This design was run with modified .lib files in place of the original ASAP7 PDK's. Gate delays, capacitances and power were changed (see the excerpt below), so these are not the results of the original ASAP7. The PDK's .lef, .gds and wire RC files are unchanged.

`config.mk`:
```
export PLATFORM = asap7
export DESIGN_NAME = sh_ram_writer_flat
export DESIGN_NICKNAME = d
export VERILOG_FILES = /design/src/rtl/sh_ram_writer_if.sv /design/src/rtl/sh_ram_writer.sv /design/src/flat_wrapper.sv
export SDC_FILE = /design/constraint.sdc
export NUM_CORES = 1
export LEC_CHECK = 0
export BUFFER_PORTS_ARGS = -buffer_cell BUFx4_ASAP7_75t_R
export CAP_MARGIN = 20
export CELL_PAD_IN_SITES_DETAIL_PLACEMENT = 0
export CELL_PAD_IN_SITES_GLOBAL_PLACEMENT = 1
export CORE_UTILIZATION = 45
export CORNER = TC
export CTS_CLUSTER_DIAMETER = 5
export DETAILED_ROUTE_END_ITERATION = 7
export PLACE_DENSITY_LB_ADDON = 0.1
export SKIP_CTS_REPAIR_TIMING = 1
export SLEW_MARGIN = 10
export SYNTH_ARGS = -nofsm -noshare
export SYNTH_HDL_FRONTEND = slang
export SYNTH_SLANG_ARGS = --single-unit
export TC_NLDM_LIB_FILES = /design/modified/asap7sc7p5t_AO_RVT_TT_nldm_211120.lib /design/modified/asap7sc7p5t_INVBUF_RVT_TT_nldm_220122.lib /design/modified/asap7sc7p5t_OA_RVT_TT_nldm_211120.lib /design/modified/asap7sc7p5t_SIMPLE_RVT_TT_nldm_211120.lib /design/modified/asap7sc7p5t_SEQ_RVT_TT_nldm_220123.lib
```
`constraint.sdc`:
```
# times in ps, capacitances in fF
create_clock -name clk -period 450 [get_ports clk]
set_input_delay 0 -clock clk [delete_from_list [all_inputs] [get_ports clk]]
set_output_delay 0 -clock clk [all_outputs]
set_load 2 [all_outputs]
```
`src/rtl/sh_ram_writer_if.sv`:
```
// sh_ram_writer_if: request/acknowledge and sh_ram write-port bundle for the
// sh_ram write-side controller.
//
// Handshake: each source raises *_req with *_val stable and holds both until it
// sees a one-cycle *_ack; *_val is captured on the edge that raises *_ack, and
// the source drops *_req in the following cycle. The write port has no back
// pressure: every cycle with wr_en=1 commits wr_data to sh_ram[wr_addr].
//
// Signals:
//   spd_req/spd_val/spd_ack  speed source handshake
//   dst_req/dst_val/dst_ack  distance source handshake
//   wr_en/wr_addr/wr_data    sh_ram write port (registered)
//   busy                     controller not in IDLE
//   state_dbg                controller FSM state (debug)
// Modports: master = the controller, slave = sources + sh_ram side.
interface sh_ram_writer_if #(
    parameter int DATA_W = 17
);
    logic              spd_req;
    logic [DATA_W-1:0] spd_val;
    logic              spd_ack;
    logic              dst_req;
    logic [DATA_W-1:0] dst_val;
    logic              dst_ack;
    logic              wr_en;
    logic [3:0]        wr_addr;
    logic [3:0]        wr_data;
    logic              busy;
    logic [1:0]        state_dbg;

    modport master (
        input  spd_req, spd_val, dst_req, dst_val,
        output spd_ack, dst_ack, wr_en, wr_addr, wr_data, busy, state_dbg
    );

    modport slave (
        output spd_req, spd_val, dst_req, dst_val,
        input  spd_ack, dst_ack, wr_en, wr_addr, wr_data, busy, state_dbg
    );
endinterface

```
`src/rtl/sh_ram_writer.sv`:
```
// sh_ram_writer: write-side controller of the 10-entry digit RAM.
// Arbitrates round-robin between the speed and distance sources, saturates the
// granted value to 99999, converts it to five BCD digits (double-dabble, one
// shift per cycle) and writes them MS digit first into the source's group:
// distance -> addr 0..4, speed -> addr 5..9.
//
// Ports:
//   clk  rising-edge clock
//   rst  asynchronous active-high reset
//   bus  sh_ram_writer_if.master (requests, acks, sh_ram write port, busy, state)
//
// Optional build macro SH_RAM_BLANK_EN: leading zero digits of a group are
// written as 4'hF; the units digit is always numeric.
module sh_ram_writer #(
    parameter int DATA_W = 17
) (
    input  logic            clk,
    input  logic            rst,
    sh_ram_writer_if.master bus
);
    localparam logic [1:0] S_IDLE  = 2'd0;
    localparam logic [1:0] S_CONV  = 2'd1;
    localparam logic [1:0] S_WRITE = 2'd2;

    localparam int              CONV_W   = 17;
    localparam logic [DATA_W-1:0] SAT_MAX = DATA_W'(99999);
    localparam logic [3:0]      BLANK    = 4'hF;
    localparam logic [3:0]      DST_BASE = 4'd0;
    localparam logic [3:0]      SPD_BASE = 4'd5;

`ifdef SH_RAM_BLANK_EN
    localparam bit BLANK_EN = 1'b1;
`else
    localparam bit BLANK_EN = 1'b0;
`endif

    logic [1:0]        state_q, state_d;
    logic [4:0]        cnt_q, cnt_d;
    logic [CONV_W-1:0] bin_q, bin_d;
    logic [19:0]       bcd_q, bcd_d;
    logic              grp_spd_q, grp_spd_d;
    logic              last_spd_q, last_spd_d;   // 0 = distance granted last
    logic              lead_q, lead_d;           // all digits so far were blanked
    logic              spd_ack_q, spd_ack_d;
    logic              dst_ack_q, dst_ack_d;
    logic              wr_en_q, wr_en_d;
    logic [3:0]        wr_addr_q, wr_addr_d;
    logic [3:0]        wr_data_q, wr_data_d;

    logic              grant_spd, grant_dst;
    logic [19:0]       bcd_adj, bcd_step;
    logic [CONV_W-1:0] bin_step;
    logic [19:0]       emit_bcd;
    logic [2:0]        emit_idx;
    logic              emit_lead, emit_blank;
    logic [3:0]        emit_raw, emit_data, emit_addr;

    function automatic logic [DATA_W-1:0] sat(input logic [DATA_W-1:0] v);
        return (v > SAT_MAX) ? SAT_MAX : v;
    endfunction

    function automatic logic [3:0] digit_at(input logic [19:0] bcd, input logic [2:0] k);
        case (k)
            3'd0:    return bcd[19:16];
            3'd1:    return bcd[15:12];
            3'd2:    return bcd[11:8];
            3'd3:    return bcd[7:4];
            default: return bcd[3:0];
        endcase
    endfunction

    // On a tie the source not granted last time wins.
    assign grant_spd = bus.spd_req && (!bus.dst_req || !last_spd_q);
    assign grant_dst = bus.dst_req && !grant_spd;

    // One double-dabble iteration: add 3 to nibbles >= 5, then shift left.
    always_comb begin
        bcd_adj = '0;
        for (int i = 0; i < 5; i++) begin
            bcd_adj[4*i +: 4] = (bcd_q[4*i +: 4] >= 4'd5) ? bcd_q[4*i +: 4] + 4'd3
                                                          : bcd_q[4*i +: 4];
        end
        {bcd_step, bin_step} = {bcd_adj[18:0], bin_q, 1'b0};
    end

    // Digit emission. The last conversion edge already emits digit 0, so it
    // takes the freshly shifted BCD value instead of the stored one.
    always_comb begin
        emit_bcd   = (state_q == S_CONV) ? bcd_step : bcd_q;
        emit_idx   = (state_q == S_CONV) ? 3'd0 : cnt_q[2:0];
        emit_lead  = (state_q == S_CONV) ? 1'b1 : lead_q;
        emit_raw   = digit_at(emit_bcd, emit_idx);
        emit_blank = BLANK_EN && emit_lead && (emit_raw == 4'd0) && (emit_idx != 3'd4);
        emit_data  = emit_blank ? BLANK : emit_raw;
        emit_addr  = (grp_spd_q ? SPD_BASE : DST_BASE) + {1'b0, emit_idx};
    end

    always_comb begin
        state_d    = state_q;
        cnt_d      = cnt_q;
        bin_d      = bin_q;
        bcd_d      = bcd_q;
        grp_spd_d  = grp_spd_q;
        last_spd_d = last_spd_q;
        lead_d     = lead_q;
        spd_ack_d  = 1'b0;
        dst_ack_d  = 1'b0;
        wr_en_d    = 1'b0;
        wr_addr_d  = 4'd0;
        wr_data_d  = 4'd0;
        case (state_q)
            S_IDLE: begin
                if (grant_spd || grant_dst) begin
                    state_d    = S_CONV;
                    cnt_d      = 5'd0;
                    bcd_d      = 20'd0;
                    bin_d      = CONV_W'(grant_spd ? sat(bus.spd_val) : sat(bus.dst_val));
                    grp_spd_d  = grant_spd;
                    last_spd_d = grant_spd;
                    spd_ack_d  = grant_spd;
                    dst_ack_d  = grant_dst;
                end
            end
            S_CONV: begin
                bcd_d = bcd_step;
                bin_d = bin_step;
                cnt_d = cnt_q + 5'd1;
                if (cnt_q == 5'(CONV_W - 1)) begin
                    state_d   = S_WRITE;
                    cnt_d     = 5'd1;
                    wr_en_d   = 1'b1;
                    wr_addr_d = emit_addr;
                    wr_data_d = emit_data;
                    lead_d    = emit_blank;
                end
            end
            S_WRITE: begin
                if (cnt_q == 5'd5) begin
                    state_d = S_IDLE;
                end else begin
                    wr_en_d   = 1'b1;
                    wr_addr_d = emit_addr;
                    wr_data_d = emit_data;
                    lead_d    = emit_blank;
                    cnt_d     = cnt_q + 5'd1;
                end
            end
            default: state_d = S_IDLE;
        endcase
    end

    always_ff @(posedge clk or posedge rst) begin
        if (rst) begin
            state_q    <= S_IDLE;
            cnt_q      <= 5'd0;
            bin_q      <= '0;
            bcd_q      <= 20'd0;
            grp_spd_q  <= 1'b0;
            last_spd_q <= 1'b0;
            lead_q     <= 1'b0;
            spd_ack_q  <= 1'b0;
            dst_ack_q  <= 1'b0;
            wr_en_q    <= 1'b0;
            wr_addr_q  <= 4'd0;
            wr_data_q  <= 4'd0;
        end else begin
            state_q    <= state_d;
            cnt_q      <= cnt_d;
            bin_q      <= bin_d;
            bcd_q      <= bcd_d;
            grp_spd_q  <= grp_spd_d;
            last_spd_q <= last_spd_d;
            lead_q     <= lead_d;
            spd_ack_q  <= spd_ack_d;
            dst_ack_q  <= dst_ack_d;
            wr_en_q    <= wr_en_d;
            wr_addr_q  <= wr_addr_d;
            wr_data_q  <= wr_data_d;
        end
    end

    assign bus.spd_ack   = spd_ack_q;
    assign bus.dst_ack   = dst_ack_q;
    assign bus.wr_en     = wr_en_q;
    assign bus.wr_addr   = wr_addr_q;
    assign bus.wr_data   = wr_data_q;
    assign bus.busy      = (state_q != S_IDLE);
    assign bus.state_dbg = state_q;
endmodule

```
`src/flat_wrapper.sv`:
```
// flat-port wrapper written by rule: the top's interface ports become plain ports
module sh_ram_writer_flat 
#(
    parameter int DATA_W = 17
)
  (clk, rst, bus_spd_req, bus_spd_val, bus_dst_req, bus_dst_val, bus_spd_ack, bus_dst_ack, bus_wr_en, bus_wr_addr, bus_wr_data, bus_busy, bus_state_dbg);
  sh_ram_writer_if #(.DATA_W(DATA_W)) bus_i ();
  input  logic clk;
  input  logic rst;
  input wire logic [$bits(bus_i.spd_req)-1:0] bus_spd_req;
  input wire logic [$bits(bus_i.spd_val)-1:0] bus_spd_val;
  input wire logic [$bits(bus_i.dst_req)-1:0] bus_dst_req;
  input wire logic [$bits(bus_i.dst_val)-1:0] bus_dst_val;
  output wire logic [$bits(bus_i.spd_ack)-1:0] bus_spd_ack;
  output wire logic [$bits(bus_i.dst_ack)-1:0] bus_dst_ack;
  output wire logic [$bits(bus_i.wr_en)-1:0] bus_wr_en;
  output wire logic [$bits(bus_i.wr_addr)-1:0] bus_wr_addr;
  output wire logic [$bits(bus_i.wr_data)-1:0] bus_wr_data;
  output wire logic [$bits(bus_i.busy)-1:0] bus_busy;
  output wire logic [$bits(bus_i.state_dbg)-1:0] bus_state_dbg;
  assign bus_i.spd_req = bus_spd_req;
  assign bus_i.spd_val = bus_spd_val;
  assign bus_i.dst_req = bus_dst_req;
  assign bus_i.dst_val = bus_dst_val;
  assign bus_spd_ack = bus_i.spd_ack;
  assign bus_dst_ack = bus_i.dst_ack;
  assign bus_wr_en = bus_i.wr_en;
  assign bus_wr_addr = bus_i.wr_addr;
  assign bus_wr_data = bus_i.wr_data;
  assign bus_busy = bus_i.busy;
  assign bus_state_dbg = bus_i.state_dbg;
  sh_ram_writer #(.DATA_W(DATA_W)) u_core (.clk(clk), .rst(rst), .bus(bus_i));
endmodule
```
`asap7_excerpts/config.mk`:
```
# Excerpt of asap7/config.mk
# A value set with ?= is a default, which the design's own settings replace.
export DONT_USE_CELLS          = *x1p*_ASAP7* *xp*_ASAP7*
export DONT_USE_CELLS          += SDF* ICG*
export IO_PLACER_H             ?= M4
export IO_PLACER_V             ?= M5
export PLACE_DENSITY ?= 0.60
export MIN_ROUTING_LAYER       ?= M2
export MIN_CLK_ROUTING_LAYER   ?= M4
export MAX_ROUTING_LAYER       ?= M7
```
`asap7_excerpts/tech.lef`:
```
# Excerpt of asap7/lef/asap7_tech_1x_201209.lef
LAYER M2
  TYPE ROUTING ;
  DIRECTION HORIZONTAL ;
  WIDTH 0.018 ;
  PITCH 0.045 0.036 ;
END M2
LAYER M3
  TYPE ROUTING ;
  DIRECTION VERTICAL ;
  PITCH 0.036 ;
  WIDTH 0.018 ;
END M3
LAYER M4
  TYPE ROUTING ;
  DIRECTION HORIZONTAL ;
  PITCH 0.048 ;
  WIDTH 0.024 ;
END M4
LAYER M5
  TYPE ROUTING ;
  DIRECTION VERTICAL ;
  PITCH 0.048 ;
  WIDTH 0.024 ;
END M5
LAYER M6
  TYPE ROUTING ;
  DIRECTION HORIZONTAL ;
  PITCH 0.064 ;
  WIDTH 0.032 ;
END M6
LAYER M7
  TYPE ROUTING ;
  DIRECTION VERTICAL ;
  PITCH 0.064 ;
  WIDTH 0.032 ;
  TYPE ROUTING ;
  DIRECTION VERTICAL ;
END M7
# Excerpt of asap7/lef/asap7sc7p5t_28_R_1x_220121a.lef
SITE asap7sc7p5t
  CLASS CORE ;
  SIZE 0.054 BY 0.270 ;
END asap7sc7p5t
```
`asap7_excerpts/setRC.tcl`:
```
# Excerpt of asap7/setRC.tcl
# Resistance in kohm and capacitance in fF, per um of wire. Final timing uses extracted values instead.
set_layer_rc -layer M2 -resistance 4.62311E-02 -capacitance 1.84542E-01
set_layer_rc -layer M3 -resistance 3.63251E-02 -capacitance 1.53955E-01
set_layer_rc -layer M4 -resistance 2.03083E-02 -capacitance 1.89434E-01
set_layer_rc -layer M5 -resistance 1.93005E-02 -capacitance 1.71593E-01
set_layer_rc -layer M6 -resistance 1.18619E-02 -capacitance 1.76146E-01
set_layer_rc -layer M7 -resistance 1.25311E-02 -capacitance 1.47030E-01
set_wire_rc -signal -resistance 3.23151E-02 -capacitance 1.73323E-01
set_wire_rc -clock -resistance 5.13971E-02 -capacitance 1.44549E-01
```
`asap7_excerpts/modified/cells.lib`:
```
/* Modified .lib (not the original ASAP7 values) */
/* An excerpt, not the whole library; the values are the modified ones that the flow read. Cells:
   for some kinds of gate, the type with the most total area after synthesis of run 1. Some cells of
   the worst setup path after synthesis of run 1 are included. Delay tables are given for some arcs
   of that path, cut to the rows and columns near its slews and loads. Where several tables fit an
   arc's edges, the slowest sets its delay; tables that set no delay on this path are left out.
   Further tables are examples, with their first few index points only. All files have the units and
   conditions of the first. Other cells, attributes and tables are omitted. */
/* /design/modified/asap7sc7p5t_AO_RVT_TT_nldm_211120.lib (modified) */
library (asap7sc7p5t_AO_RVT_TT_nldm_211120) {
  delay_model : table_lookup;
  capacitive_load_unit (1,ff);
  leakage_power_unit : "1pW";
  time_unit : "1ps";
  voltage_unit : "1V";
  nom_voltage : 0.7;
  lu_table_template (delay_template_7x7_x1) {
    variable_1 : input_net_transition;
    variable_2 : total_output_net_capacitance;
  }
  power_lut_template (power_template_7x7_x1) {
    variable_1 : input_transition_time;
    variable_2 : total_output_net_capacitance;
  }
  cell (AO21x1_ASAP7_75t_R) {
    area : 0.08748;
    leakage_power () {
      value : 52.1732;
    }
    pin (Y) {
      direction : output;
      function : "(A1 * A2) + (B)";
      timing () {
        related_pin : "A1";
        timing_sense : positive_unate;
        timing_type : combinational;
        cell_rise (delay_template_7x7_x1) {
          index_1 ("5, 10");
          index_2 ("0.72, 1.44");
          values ( \
            "15.6505, 18.7223", \
            "16.6904, 19.7607" \
          );
        }
      }
      internal_power () {
        related_pin : "B";
        when : "(!A1 * !A2)";
        rise_power (power_template_7x7_x1) {
          index_1 ("5, 10");
          index_2 ("0.72, 1.44, 2.88");
          values ( \
            "0.0919755, 0.0956647, 0.098685", \
            "0.0881899, 0.0916707, 0.094802" \
          );
        }
      }
    }
    pin (A1) {
      direction : input;
      capacitance : 0.728393;
    }
    pin (A2) {
      direction : input;
      capacitance : 0.746726;
    }
    pin (B) {
      direction : input;
      capacitance : 0.747665;
    }
  }
}
/* /design/modified/asap7sc7p5t_INVBUF_RVT_TT_nldm_220122.lib (modified) */
library (asap7sc7p5t_INVBUF_RVT_TT_nldm_211120) {
  lu_table_template (delay_template_7x7_x1) {
    variable_1 : input_net_transition;
    variable_2 : total_output_net_capacitance;
  }
  cell (BUFx2_ASAP7_75t_R) {
    area : 0.0729;
    leakage_power () {
      value : 100.955;
    }
    pin (Y) {
      direction : output;
      function : "A";
      timing () {
        related_pin : "A";
        timing_sense : positive_unate;
        timing_type : combinational;
        cell_rise (delay_template_7x7_x1) {
          index_1 ("10, 20, 40");
          index_2 ("5.76, 11.52");
          values ( \
            "26.3942, 37.0962", \
            "29.3276, 40.0271", \
            "34.5243, 45.2695" \
          );
        }
      }
    }
    pin (A) {
      direction : input;
      capacitance : 0.667849;
    }
  }
  cell (INVx1_ASAP7_75t_R) {
    area : 0.04374;
    leakage_power () {
      value : 31.2069;
    }
    pin (Y) {
      direction : output;
      function : "!A";
    }
    pin (A) {
      direction : input;
      capacitance : 0.595131;
    }
  }
  cell (INVx4_ASAP7_75t_R) {
    area : 0.08748;
    pin (Y) {
      direction : output;
      function : "!A";
      timing () {
        related_pin : "A";
        timing_sense : negative_unate;
        timing_type : combinational;
        cell_fall (delay_template_7x7_x1) {
          index_1 ("20, 40, 80");
          index_2 ("2.88, 5.76");
          values ( \
            "15.8874, 21.4202", \
            "20.8077, 28.5442", \
            "27.0874, 37.7958" \
          );
        }
      }
    }
    pin (A) {
      direction : input;
      capacitance : 2.24299;
    }
  }
}
/* /design/modified/asap7sc7p5t_OA_RVT_TT_nldm_211120.lib (modified) */
library (asap7sc7p5t_OA_RVT_TT_nldm_211120) {
  lu_table_template (delay_template_7x7_x1) {
    variable_1 : input_net_transition;
    variable_2 : total_output_net_capacitance;
  }
  power_lut_template (power_template_7x7_x1) {
    variable_1 : input_transition_time;
    variable_2 : total_output_net_capacitance;
  }
  cell (OAI22x1_ASAP7_75t_R) {
    area : 0.1458;
    leakage_power () {
      value : 73.8965;
    }
    pin (Y) {
      direction : output;
      function : "(!A1 * !A2) + (!B1 * !B2)";
      timing () {
        related_pin : "A1";
        timing_sense : negative_unate;
        timing_type : combinational;
        cell_rise (delay_template_7x7_x1) {
          index_1 ("5, 10, 20");
          index_2 ("0.72, 1.44, 2.88");
          values ( \
            "12.0792, 15.5371, 22.2889", \
            "13.5364, 17.0047, 23.8115", \
            "16.2075, 19.9926, 26.8375" \
          );
        }
      }
      internal_power () {
        related_pin : "B2";
        when : "(!A1 * A2 * !B1)";
        rise_power (power_template_7x7_x1) {
          index_1 ("5, 10, 20");
          index_2 ("0.72, 1.44, 2.88");
          values ( \
            "0.340763, 0.341507, 0.342889", \
            "0.335369, 0.335499, 0.339216", \
            "0.330825, 0.332621, 0.334934" \
          );
        }
      }
    }
    pin (A1) {
      direction : input;
      capacitance : 1.05957;
    }
    pin (A2) {
      direction : input;
      capacitance : 1.19612;
    }
    pin (B1) {
      direction : input;
      capacitance : 0.968961;
    }
    pin (B2) {
      direction : input;
      capacitance : 1.11057;
    }
  }
}
/* /design/modified/asap7sc7p5t_SIMPLE_RVT_TT_nldm_211120.lib (modified) */
library (asap7sc7p5t_SIMPLE_RVT_TT_nldm_211120) {
  lu_table_template (delay_template_7x7_x1) {
    variable_1 : input_net_transition;
    variable_2 : total_output_net_capacitance;
  }
  cell (AND2x2_ASAP7_75t_R) {
    area : 0.08748;
    leakage_power () {
      value : 80.8844;
    }
    pin (Y) {
      direction : output;
      function : "(A * B)";
    }
    pin (A) {
      direction : input;
      capacitance : 0.425327;
    }
    pin (B) {
      direction : input;
      capacitance : 0.463163;
    }
  }
  cell (AND2x4_ASAP7_75t_R) {
    area : 0.1458;
    pin (Y) {
      direction : output;
      function : "(A * B)";
      timing () {
        related_pin : "B";
        timing_sense : positive_unate;
        timing_type : combinational;
        cell_rise (delay_template_7x7_x1) {
          index_1 ("20, 40");
          index_2 ("2.88, 5.76");
          values ( \
            "33.663, 38.8054", \
            "40.7125, 45.9837" \
          );
        }
      }
    }
    pin (A) {
      direction : input;
      capacitance : 0.900082;
    }
    pin (B) {
      direction : input;
      capacitance : 0.868047;
    }
  }
  cell (NAND2x1_ASAP7_75t_R) {
    area : 0.08748;
    leakage_power () {
      value : 56.566;
    }
    pin (Y) {
      direction : output;
      function : "(!A) + (!B)";
      timing () {
        related_pin : "B";
        timing_sense : negative_unate;
        timing_type : combinational;
        cell_rise (delay_template_7x7_x1) {
          index_1 ("20, 40, 80");
          index_2 ("0.72, 1.44");
          values ( \
            "17.8333, 22.4851", \
            "23.8197, 30.1665", \
            "32.3646, 41.1333" \
          );
        }
      }
    }
    pin (A) {
      direction : input;
      capacitance : 0.901067;
    }
    pin (B) {
      direction : input;
      capacitance : 0.901201;
    }
  }
  cell (NOR2x1_ASAP7_75t_R) {
    area : 0.08748;
    leakage_power () {
      value : 33.6457;
    }
    pin (Y) {
      direction : output;
      function : "(!A * !B)";
      timing () {
        related_pin : "B";
        timing_sense : negative_unate;
        timing_type : combinational;
        cell_rise (delay_template_7x7_x1) {
          index_1 ("10, 20, 40");
          index_2 ("0.72, 1.44");
          values ( \
            "13.9874, 18.3303", \
            "17.6802, 22.7883", \
            "22.5729, 29.396" \
          );
        }
      }
    }
    pin (A) {
      direction : input;
      capacitance : 0.931265;
    }
    pin (B) {
      direction : input;
      capacitance : 0.945977;
    }
  }
  cell (OR2x2_ASAP7_75t_R) {
    area : 0.08748;
    leakage_power () {
      value : 108.134;
    }
    pin (Y) {
      direction : output;
      function : "(A) + (B)";
      timing () {
        related_pin : "A";
        timing_sense : positive_unate;
        timing_type : combinational;
        cell_rise (delay_template_7x7_x1) {
          index_1 ("5, 10");
          index_2 ("1.44, 2.88");
          values ( \
            "21.6805, 25.6338", \
            "23.7478, 27.7197" \
          );
        }
      }
    }
    pin (A) {
      direction : input;
      capacitance : 0.689135;
    }
    pin (B) {
      direction : input;
      capacitance : 0.708239;
    }
  }
  cell (TIEHIx1_ASAP7_75t_R) {
    area : 0.04374;
    leakage_power () {
      value : 0.640088;
    }
    pin (H) {
      direction : output;
      function : "1";
    }
  }
  cell (XNOR2x2_ASAP7_75t_R) {
    area : 0.16038;
    leakage_power () {
      value : 170.307;
    }
    pin (Y) {
      direction : output;
      function : "(A * B) + (!A * !B)";
      timing () {
        related_pin : "A";
        timing_sense : negative_unate;
        timing_type : combinational;
        when : "!B";
        cell_fall (delay_template_7x7_x1) {
          index_1 ("20, 40, 80");
          index_2 ("1.44, 2.88");
          values ( \
            "44.7055, 48.8997", \
            "50.1123, 54.3121", \
            "57.6812, 61.8651" \
          );
        }
      }
    }
    pin (A) {
      direction : input;
      capacitance : 1.10883;
    }
    pin (B) {
      direction : input;
      capacitance : 1.072;
    }
  }
}
/* /design/modified/asap7sc7p5t_SEQ_RVT_TT_nldm_220123.lib (modified) */
library (asap7sc7p5t_SEQ_RVT_TT_nldm_220123) {
  lu_table_template (delay_template_7x7) {
    variable_1 : input_net_transition;
    variable_2 : total_output_net_capacitance;
  }
  power_lut_template (passive_power_template_7x1) {
    variable_1 : input_transition_time;
  }
  cell (DFFASRHQNx1_ASAP7_75t_R) {
    area : 0.37908;
    leakage_power () {
      value : 135.621;
    }
    pin (QN) {
      direction : output;
      function : "IQN";
      timing () {
        related_pin : "CLK";
        timing_sense : non_unate;
        timing_type : rising_edge;
        cell_rise (delay_template_7x7) {
          index_1 ("5, 10");
          index_2 ("2.88, 5.76, 11.52");
          values ( \
            "66.3016, 80.6909, 105.455", \
            "68.065, 82.4552, 107.219" \
          );
        }
      }
    }
    pin (CLK) {
      direction : input;
      capacitance : 0.583253;
      internal_power () {
        when : "(!D * !RESETN * !SETN * !QN)";
        rise_power (passive_power_template_7x1) {
          index_1 ("5, 10, 20");
          values ( \
            "0.309736, 0.306365, 0.300704" \
          );
        }
      }
    }
    pin (D) {
      direction : input;
      capacitance : 0.707716;
    }
    pin (RESETN) {
      direction : input;
      capacitance : 0.932135;
    }
    pin (SETN) {
      direction : input;
      capacitance : 1.36011;
    }
    ff (IQN,IQNN) {
      clear : "!SETN";
      clocked_on : "CLK";
      next_state : "!D";
      preset : "!RESETN";
    }
  }
}
```
The following results are with the modified .lib, not the original.
Cells and area after synthesis of run 1, for the excerpt's cell types
Cells by type: DFFASRHQNx1 (count 56, area of all instances 21.228 um^2); AO21x1 (count 37, area of all instances 3.237 um^2); OAI22x1 (count 22, area of all instances 3.208 um^2); NAND2x1 (count 20, area of all instances 1.750 um^2); INVx1 (count 36, area of all instances 1.575 um^2); OR2x2 (count 15, area of all instances 1.312 um^2); BUFx2 (count 14, area of all instances 1.021 um^2); AND2x2 (count 11, area of all instances 0.962 um^2); XNOR2x2 (count 6, area of all instances 0.962 um^2); NOR2x1 (count 8, area of all instances 0.700 um^2); AND2x4 (count 3, area of all instances 0.437 um^2); INVx4 (count 3, area of all instances 0.262 um^2); TIEHIx1 (count 1, area of all instances 0.044 um^2); other types (23) (count 112, area of all instances 12.728 um^2); all cells (count 344, area of all instances 49.426 um^2).

Cell delays on the worst setup path before layout of run 1
Ideal clock, no wire load.

Kind: register to register. Launch clock arrival: 0.0 ps.

Arcs: DFFASRHQNx1 (arc CLK -> QN, transitions rise -> rise, slew at the input 0.0 ps, load capacitance 6.31 fF, arc delay 81.3 ps, arrival at the output 81.3 ps); INVx4 (arc A -> Y, transitions rise -> fall, slew at the input 69.1 ps, load capacitance 5.43 fF, arc delay 34.2 ps, arrival at the output 115.5 ps); NAND2x1 (arc B -> Y, transitions fall -> rise, slew at the input 39.0 ps, load capacitance 1.21 fF, arc delay 27.8 ps, arrival at the output 143.2 ps); BUFx2 (arc A -> Y, transitions rise -> rise, slew at the input 30.0 ps, load capacitance 6.48 fF, arc delay 33.3 ps, arrival at the output 176.5 ps); AND2x4 (arc B -> Y, transitions rise -> rise, slew at the input 30.0 ps, load capacitance 4.44 fF, arc delay 40.0 ps, arrival at the output 216.5 ps); XNOR2x2 (arc A -> Y, transitions rise -> fall, slew at the input 22.5 ps, load capacitance 0.94 fF, arc delay 43.9 ps, arrival at the output 260.4 ps); NOR2x1 (arc B -> Y, transitions fall -> rise, slew at the input 12.0 ps, load capacitance 0.71 fF, arc delay 14.6 ps, arrival at the output 275.1 ps).

Arrival time: 275.1 ps. Required time: 423.3 ps. Setup slack: 148.3 ps.

The following results are with the modified .lib, not the original.
==> metrics, run 1 <==
Synth Instances=344; cell family with most CP delay=flip-flops; unrepaired setup endpoints after global routing=no; synth warn=1; Setup TNS=0 ps; CP endpoint kind=register; failing checks=hold timing; vias in the first global route=3,434; H-tree depth=2; DRC=0; vias=3,900; root cell of the clock tree=BUFx2; CTS tree=done; post-route minimum period=357 ps; HP Class=primary input to async pin; skew final=7.44 ps; CTS buffer count=5; Clock Tree Buf Depth=2; FF/Latch Area=21.2 µm²; total global-route track usage=8.27%; num ports=52; count leader, synth=DFFASRHQNx1; Layout area overhead=29.0%; CORE AREA=107 µm²; Synth async-reset ratio=100%; slowest cell on the critical path=DFFASRHQNx1; M2 wire length=392 µm; Die H=12.5 µm; largest area contributor in the synthesized netlist=DFFASRHQNx1; Yosys top cell area share=42.9%; Overflow after GRT=0; Site Rows=38; Antenna Nets Post-Route=0; fmax=2800 MHz; Final Hold Slack=-1.47 ps; nets@finish=550; initial drt markers=109; worst path required time=491 ps; M4 WL post-DR=92 µm; outcome=finished, violations left; r2r startpoint=u_core.cnt_q[0]; crit-path max FO=14; HPWL Detailed=747 µm; post-synth cell types=36; Cell Pwr Density=12,400 mW/mm²; Mapped Avg Cell Area=0.144 µm²; drt first pass iters=4; Final period util=79.4%; post-route cell area=63.7 µm²; critical path type=register to register; Peak VDD IR=4.87 mV; Synth Register Bits=56; Ant. Diodes=0; worst r2r path cells=4; Final setup viols=0; Final GP Congestion=0.532; Commonest cells post-synth=DFFASRHQNx1, AO21x1, INVx1; CTS clk-pin slew, worst paths=56 ps; Post-Route WL=1060 µm; WL M3=555 µm; area of the multi-input gates=24.8 µm²; port bufs=51; cell area after synthesis=49.4 µm²; crit path launch type=register; Placed Area=58.1 µm²; clk sinks=56; die width=12.5 µm; CP arrival=398 ps; worst rel slew slack=31.5%; largest net degree at the start of global routing=57; Max Cap Viol=0; Fill cells=563; sequential cell area fraction in the yosys report=42.9%; Initial Util=46.2%; Synth area leaders=DFFASRHQNx1, AO21x1, OAI22x1; routed len/inst=1.80 µm; cell breakdown of the critical path=INVx1 -> OR4x1 -> OA211x2 -> AOI211x1; Synth Flop Type=DFFASRHQNx1; r2r setup slk=93 ps; vias per cell=6.62; Total Power=792 µW; later-pin clock latency in the skew report=62 ps; final-report hold violation count=1; Slew @ Worst Pin=219 ps; Reg2Reg Capture Point=u_core.bus.wr_data[2]; first-pass GRT wire length=1660 µm; share of layout cells above drive strength 1=41.3%; die area=156 µm²; fin. max-slew vios=0; Static Leak=26.1 nW; Critical path buffers and inverters=1; Max stage delay on crit path=117 ps
==> power breakdown <==
group	switching [mW]	internal, mW
combinational	0.190	0.215
sequential	0.0904	0.223
clock	0.0560	0.0179
total	0.336	0.456
==> sequential cells by signal (all words and copies together) (netlist names) <==
| name | cells |
|---|---|
| u_core.grp_spd_q | 1 |
| u_core.bus.dst_ack | 1 |
| u_core.bcd_q | 20 |
| u_core.bus.wr_en | 1 |
| u_core.cnt_q | 5 |
| u_core.bus.spd_ack | 1 |
| u_core.bin_q | 17 |
| u_core.bus.state_dbg | 2 |
| u_core.bus.wr_data | 4 |
| u_core.bus.wr_addr | 4 |
==> placed cells by master (no fill, tap or decap), types with 3 or more instances in the layout <==
master / n
AO221x1: 8
AND2x2: 11
AND4x1: 3
AND3x1: 8
INVx1: 36
NOR2x1: 8
BUFx4: 51
AOI21x1: 4
OR4x1: 5
OAI21x1: 14
AND2x4: 3
AO32x1: 7
OR3x1: 14
BUFx3: 4
XNOR2x2: 6
OAI22x1: 22
AO21x1: 37
NAND2x1: 20
OR2x2: 15
TIEHIx1: 56
DFFASRHQNx1: 56
OA21x2: 22
INVx4: 4
BUFx2: 74
OA211x2: 7
==> cells by family after synthesis <==
kind of cell	count (synthesis)	share of synthesized area (%)
AND/OR/NAND/NOR	94	17.7
AO/OA/AOI/OAI	129	30.5
XOR/XNOR	6	1.95
flip-flops	56	42.9
buffers and inverters	58	6.84
other	1	0.0885
==> final cells by class <==
cell class | count | share of cell area (%)
Multi-Input combinational cell | 229 | 38.9
Clock buffer | 5 | 0.572
Tap cell | 76 | 3.48
Clock inverter | 3 | 0.320
Sequential cell | 56 | 33.3
Inverter | 40 | 3.02
Timing Repair Buffer | 124 | 16.6
Tie cell | 56 | 3.84
==> worst register-to-register path, stage delays in order (launching register included) <==
cell,delay [ps]
DFFASRHQNx1,117
INVx1,96
OR4x1,64
OA211x2,46
AOI211x1,16
==> per-layer routing <==
layer / share of wire [%] / track usage, % / up-vias
M7: 0 / 0 / -
M4: 8.7 / 2.75 / 21
M1: - / - / 1497
M5: 1.9 / 1.73 / 0
M6: 0 / 0 / 0
M3: 52 / 17.0 / 216
M2: 37 / 18.9 / 2166
==> stage by stage <==
step                utilization, %  setup WS, ps  instances  hold slack (ps)
finish                        59.6          92.8        589            -1.47
global route                  59.6          77.2        589             1.70
CTS                           54.9          91.8        520            -44.2
detailed placement            54.4           103        512             33.9
global placement              54.4           107        512             34.0
floorplan                        -           139        399             10.3
==> worst max path at each step <==
stage / startpoint / end / slack [ps] / depth (start not counted)
global route: u_core.cnt_q[0] / u_core.bus.wr_data[2] / 77 / 4
finish: u_core.cnt_q[0] / u_core.bus.wr_data[2] / 93 / 4
detailed placement: u_core.cnt_q[0] / u_core.bus.wr_data[2] / 103 / 4
floorplan: rst / u_core.bcd_q[0] / 139 / 1
CTS: u_core.cnt_q[0] / u_core.bus.wr_data[2] / 92 / 4
global placement: u_core.cnt_q[0] / u_core.bus.wr_data[2] / 107 / 4
Power figures use the tool's default switching activity.
==> inputs of run 2 (changes only) <==
--- a/config.mk
+++ b/config.mk
@@ -9,7 +9,7 @@
 export CAP_MARGIN = 20
 export CELL_PAD_IN_SITES_DETAIL_PLACEMENT = 0
 export CELL_PAD_IN_SITES_GLOBAL_PLACEMENT = 1
-export CORE_UTILIZATION = 45
+export CORE_UTILIZATION = 42
 export CORNER = TC
 export CTS_CLUSTER_DIAMETER = 5
 export DETAILED_ROUTE_END_ITERATION = 7
==> constraint.sdc (replaced) <==
# times in ps, capacitances in fF
create_clock -name clk -period 300 [get_ports clk]
set_input_delay 0 -clock clk [delete_from_list [all_inputs] [get_ports clk]]
set_output_delay 0 -clock clk [all_outputs]
set_load 2 [all_outputs]
The following results are with the modified .lib, not the original.
==> metrics, run 2 (synthesis results as in run 1) <==
outcome=finished, violations left; failing checks=hold timing; Final GP Congestion=0.510 (-4.1%); worst rel slew slack=35.0% (+3.5 points); routed len/inst=1.76 µm (-2.1%); skew final=5.71 ps (-1.73 ps); num ports=52 (unchanged); Largest regs=u_core.bcd_q: 20 flops, u_core.bin_q: 17 flops, u_core.cnt_q: 5 flops; max reg flops=20 (unchanged); vias=3,859 (-1.1%); critical path type=register to register; Site Rows=39 (+2.6%); unrepaired setup endpoints after global routing=no; Static Leak=28.4 nW (+8.8%); HPWL Detailed=788 µm (+5.5%); worst path required time=342 ps (-149 ps); Antenna Nets Post-Route=0 (unchanged); most frequent cells in the layout=BUFx4, DFFASRHQNx1, TIEHIx1; Max Cap Viol=0 (unchanged); Cell Pwr Density=19,500 mW/mm² (+57%); CTS clk-pin slew, worst paths=32 ps (-24 ps); Slew @ Worst Pin=208 ps (-11.1 ps); post-route minimum period=288 ps (-69.4 ps); Final setup viols=0 (unchanged); root cell of the clock tree=BUFx4; fin. max-slew vios=0 (unchanged); crit-path max FO=16 (+2); die area=165 µm² (+6.0%); H-tree depth=2 (unchanged); Initial Util=43.5% (-2.8 points); nets@finish=561 (+2.0%); Ant. Diodes=0 (unchanged); DRC=0 (unchanged); Largest Register=u_core.bcd_q; fmax=3470 MHz (+24%); total global-route track usage=7.77% (-0.49 points); crit path launch type=register; die width=12.8 µm (+2.9%); Final period util=95.9% (+17 points); share of layout cells above drive strength 1=42.6% (+1.3 points); CORE AREA=114 µm² (+6.4%); later-pin clock latency in the skew report=59 ps (-3 ps); Die H=12.8 µm (+2.9%); Final Hold Slack=-2.02 ps (-0.544 ps); M4 WL post-DR=84 µm (-8.7%); CTS tree=done; port bufs=51 (unchanged); Setup TNS=0 ps (unchanged); Layout area overhead=32.0%; WL M3=522 µm (-5.9%); first-pass GRT wire length=1680 µm (+1.3%); largest net degree at the start of global routing=57 (unchanged); CP arrival=330 ps (-68 ps); vias per cell=6.42 (-3.0%); initial drt markers=65 (-40%); CP endpoint kind=register; Post-Route WL=1060 µm (about the same); Finished Layout Cells=601 (+2.0%); Peak VDD IR=8.97 mV (+84%); CTS buffer count=5 (unchanged); Inst Count DP=540 (+5.5%); final-report hold violation count=1 (unchanged); vias in the first global route=3,466 (+0.93%); drt first pass iters=4 (unchanged); M2 wire length=421 µm (+7.4%); clk sinks=56 (unchanged); Clock Tree Buf Depth=2 (unchanged); Overflow after GRT=0 (unchanged); HP Class=primary input to async pin
[run 2: cell types whose count changed in the layout (fill, tap and decap cells not counted), sizes merged]
cell	change
BUF	+11
INV	-1
[run 2: final cells by class]
cell class | count | area, µm²
fillers | 635 | 48.5
multi-input cells | 229 | 24.9
flip-flops and latches | 56 | 21.2
repair buffers | 135 | 11.9
tie cells | 56 | 2.45
well taps | 78 | 2.27
inverters | 40 | 1.94
clock buffers | 5 | 0.510
clock inverters | 2 | 0.117
[run 2: worst max-delay path: stages, from the launching register on]
cell and delay, ps:
DFFASRHQNx1 79, INVx4 34, NAND2x2 40, BUFx3 46, OAI22x1 26, AO221x1 26, BUFx2 17
[run 2: worst paths after layout]
path | from | end | slack (ps) | cells after the start
min | rst | u_core.bcd_q[7] | -2 | 3
max in group asynchronous | rst | u_core.bin_q[3] | 249 | 3
min reg2reg | u_core.bin_q[16] | u_core.bcd_q[0] | 67 | 1
max | u_core.bus.state_dbg[0] | u_core.bin_q[13] | 12 | 6
max reg2reg | u_core.bus.state_dbg[0] | u_core.bin_q[13] | 12 | 6
min in group clk | bus_spd_val[7] | u_core.bin_q[7] | 3 | 4
[run 2: power by group]
part	switching (mW)	internal, mW	leakage (nW)	total, mW
Combinational	0.351	0.382	23.7	0.732
Clock	0.0795	0.0427	0.504	0.122
Sequential	0.0851	0.336	4.17	0.421
Total	0.515	0.760	28.4	1.28
[run 2: metrics by stage]
step	power [mW]	area, µm²	utilization (%)	setup WS (ps)	hold slack (ps)
finish	1.28	65.3	57.4	12.2	-2.02
global route	1.32	65.3	57.4	3.35	0.187
CTS	1.22	61.2	53.8	-1.06	-35.8
detailed placement	1.10	60.6	53.3	-1.44	33.8
global placement	1.10	60.6	53.3	3.96	33.5
floorplan	0.961	51.9	-	1.22	10.3
[run 2: layer usage]
metal / track usage, % / vias to the layer above / part of all wire [%]
M2: 18.9 / 2131 / 40
M7: 0 / - / 0
M1: - / 1518 / -
M4: 2.30 / 31 / 7.9
M3: 15.2 / 179 / 49
M5: 1.80 / 0 / 2.9
M6: 0 / 0 / 0
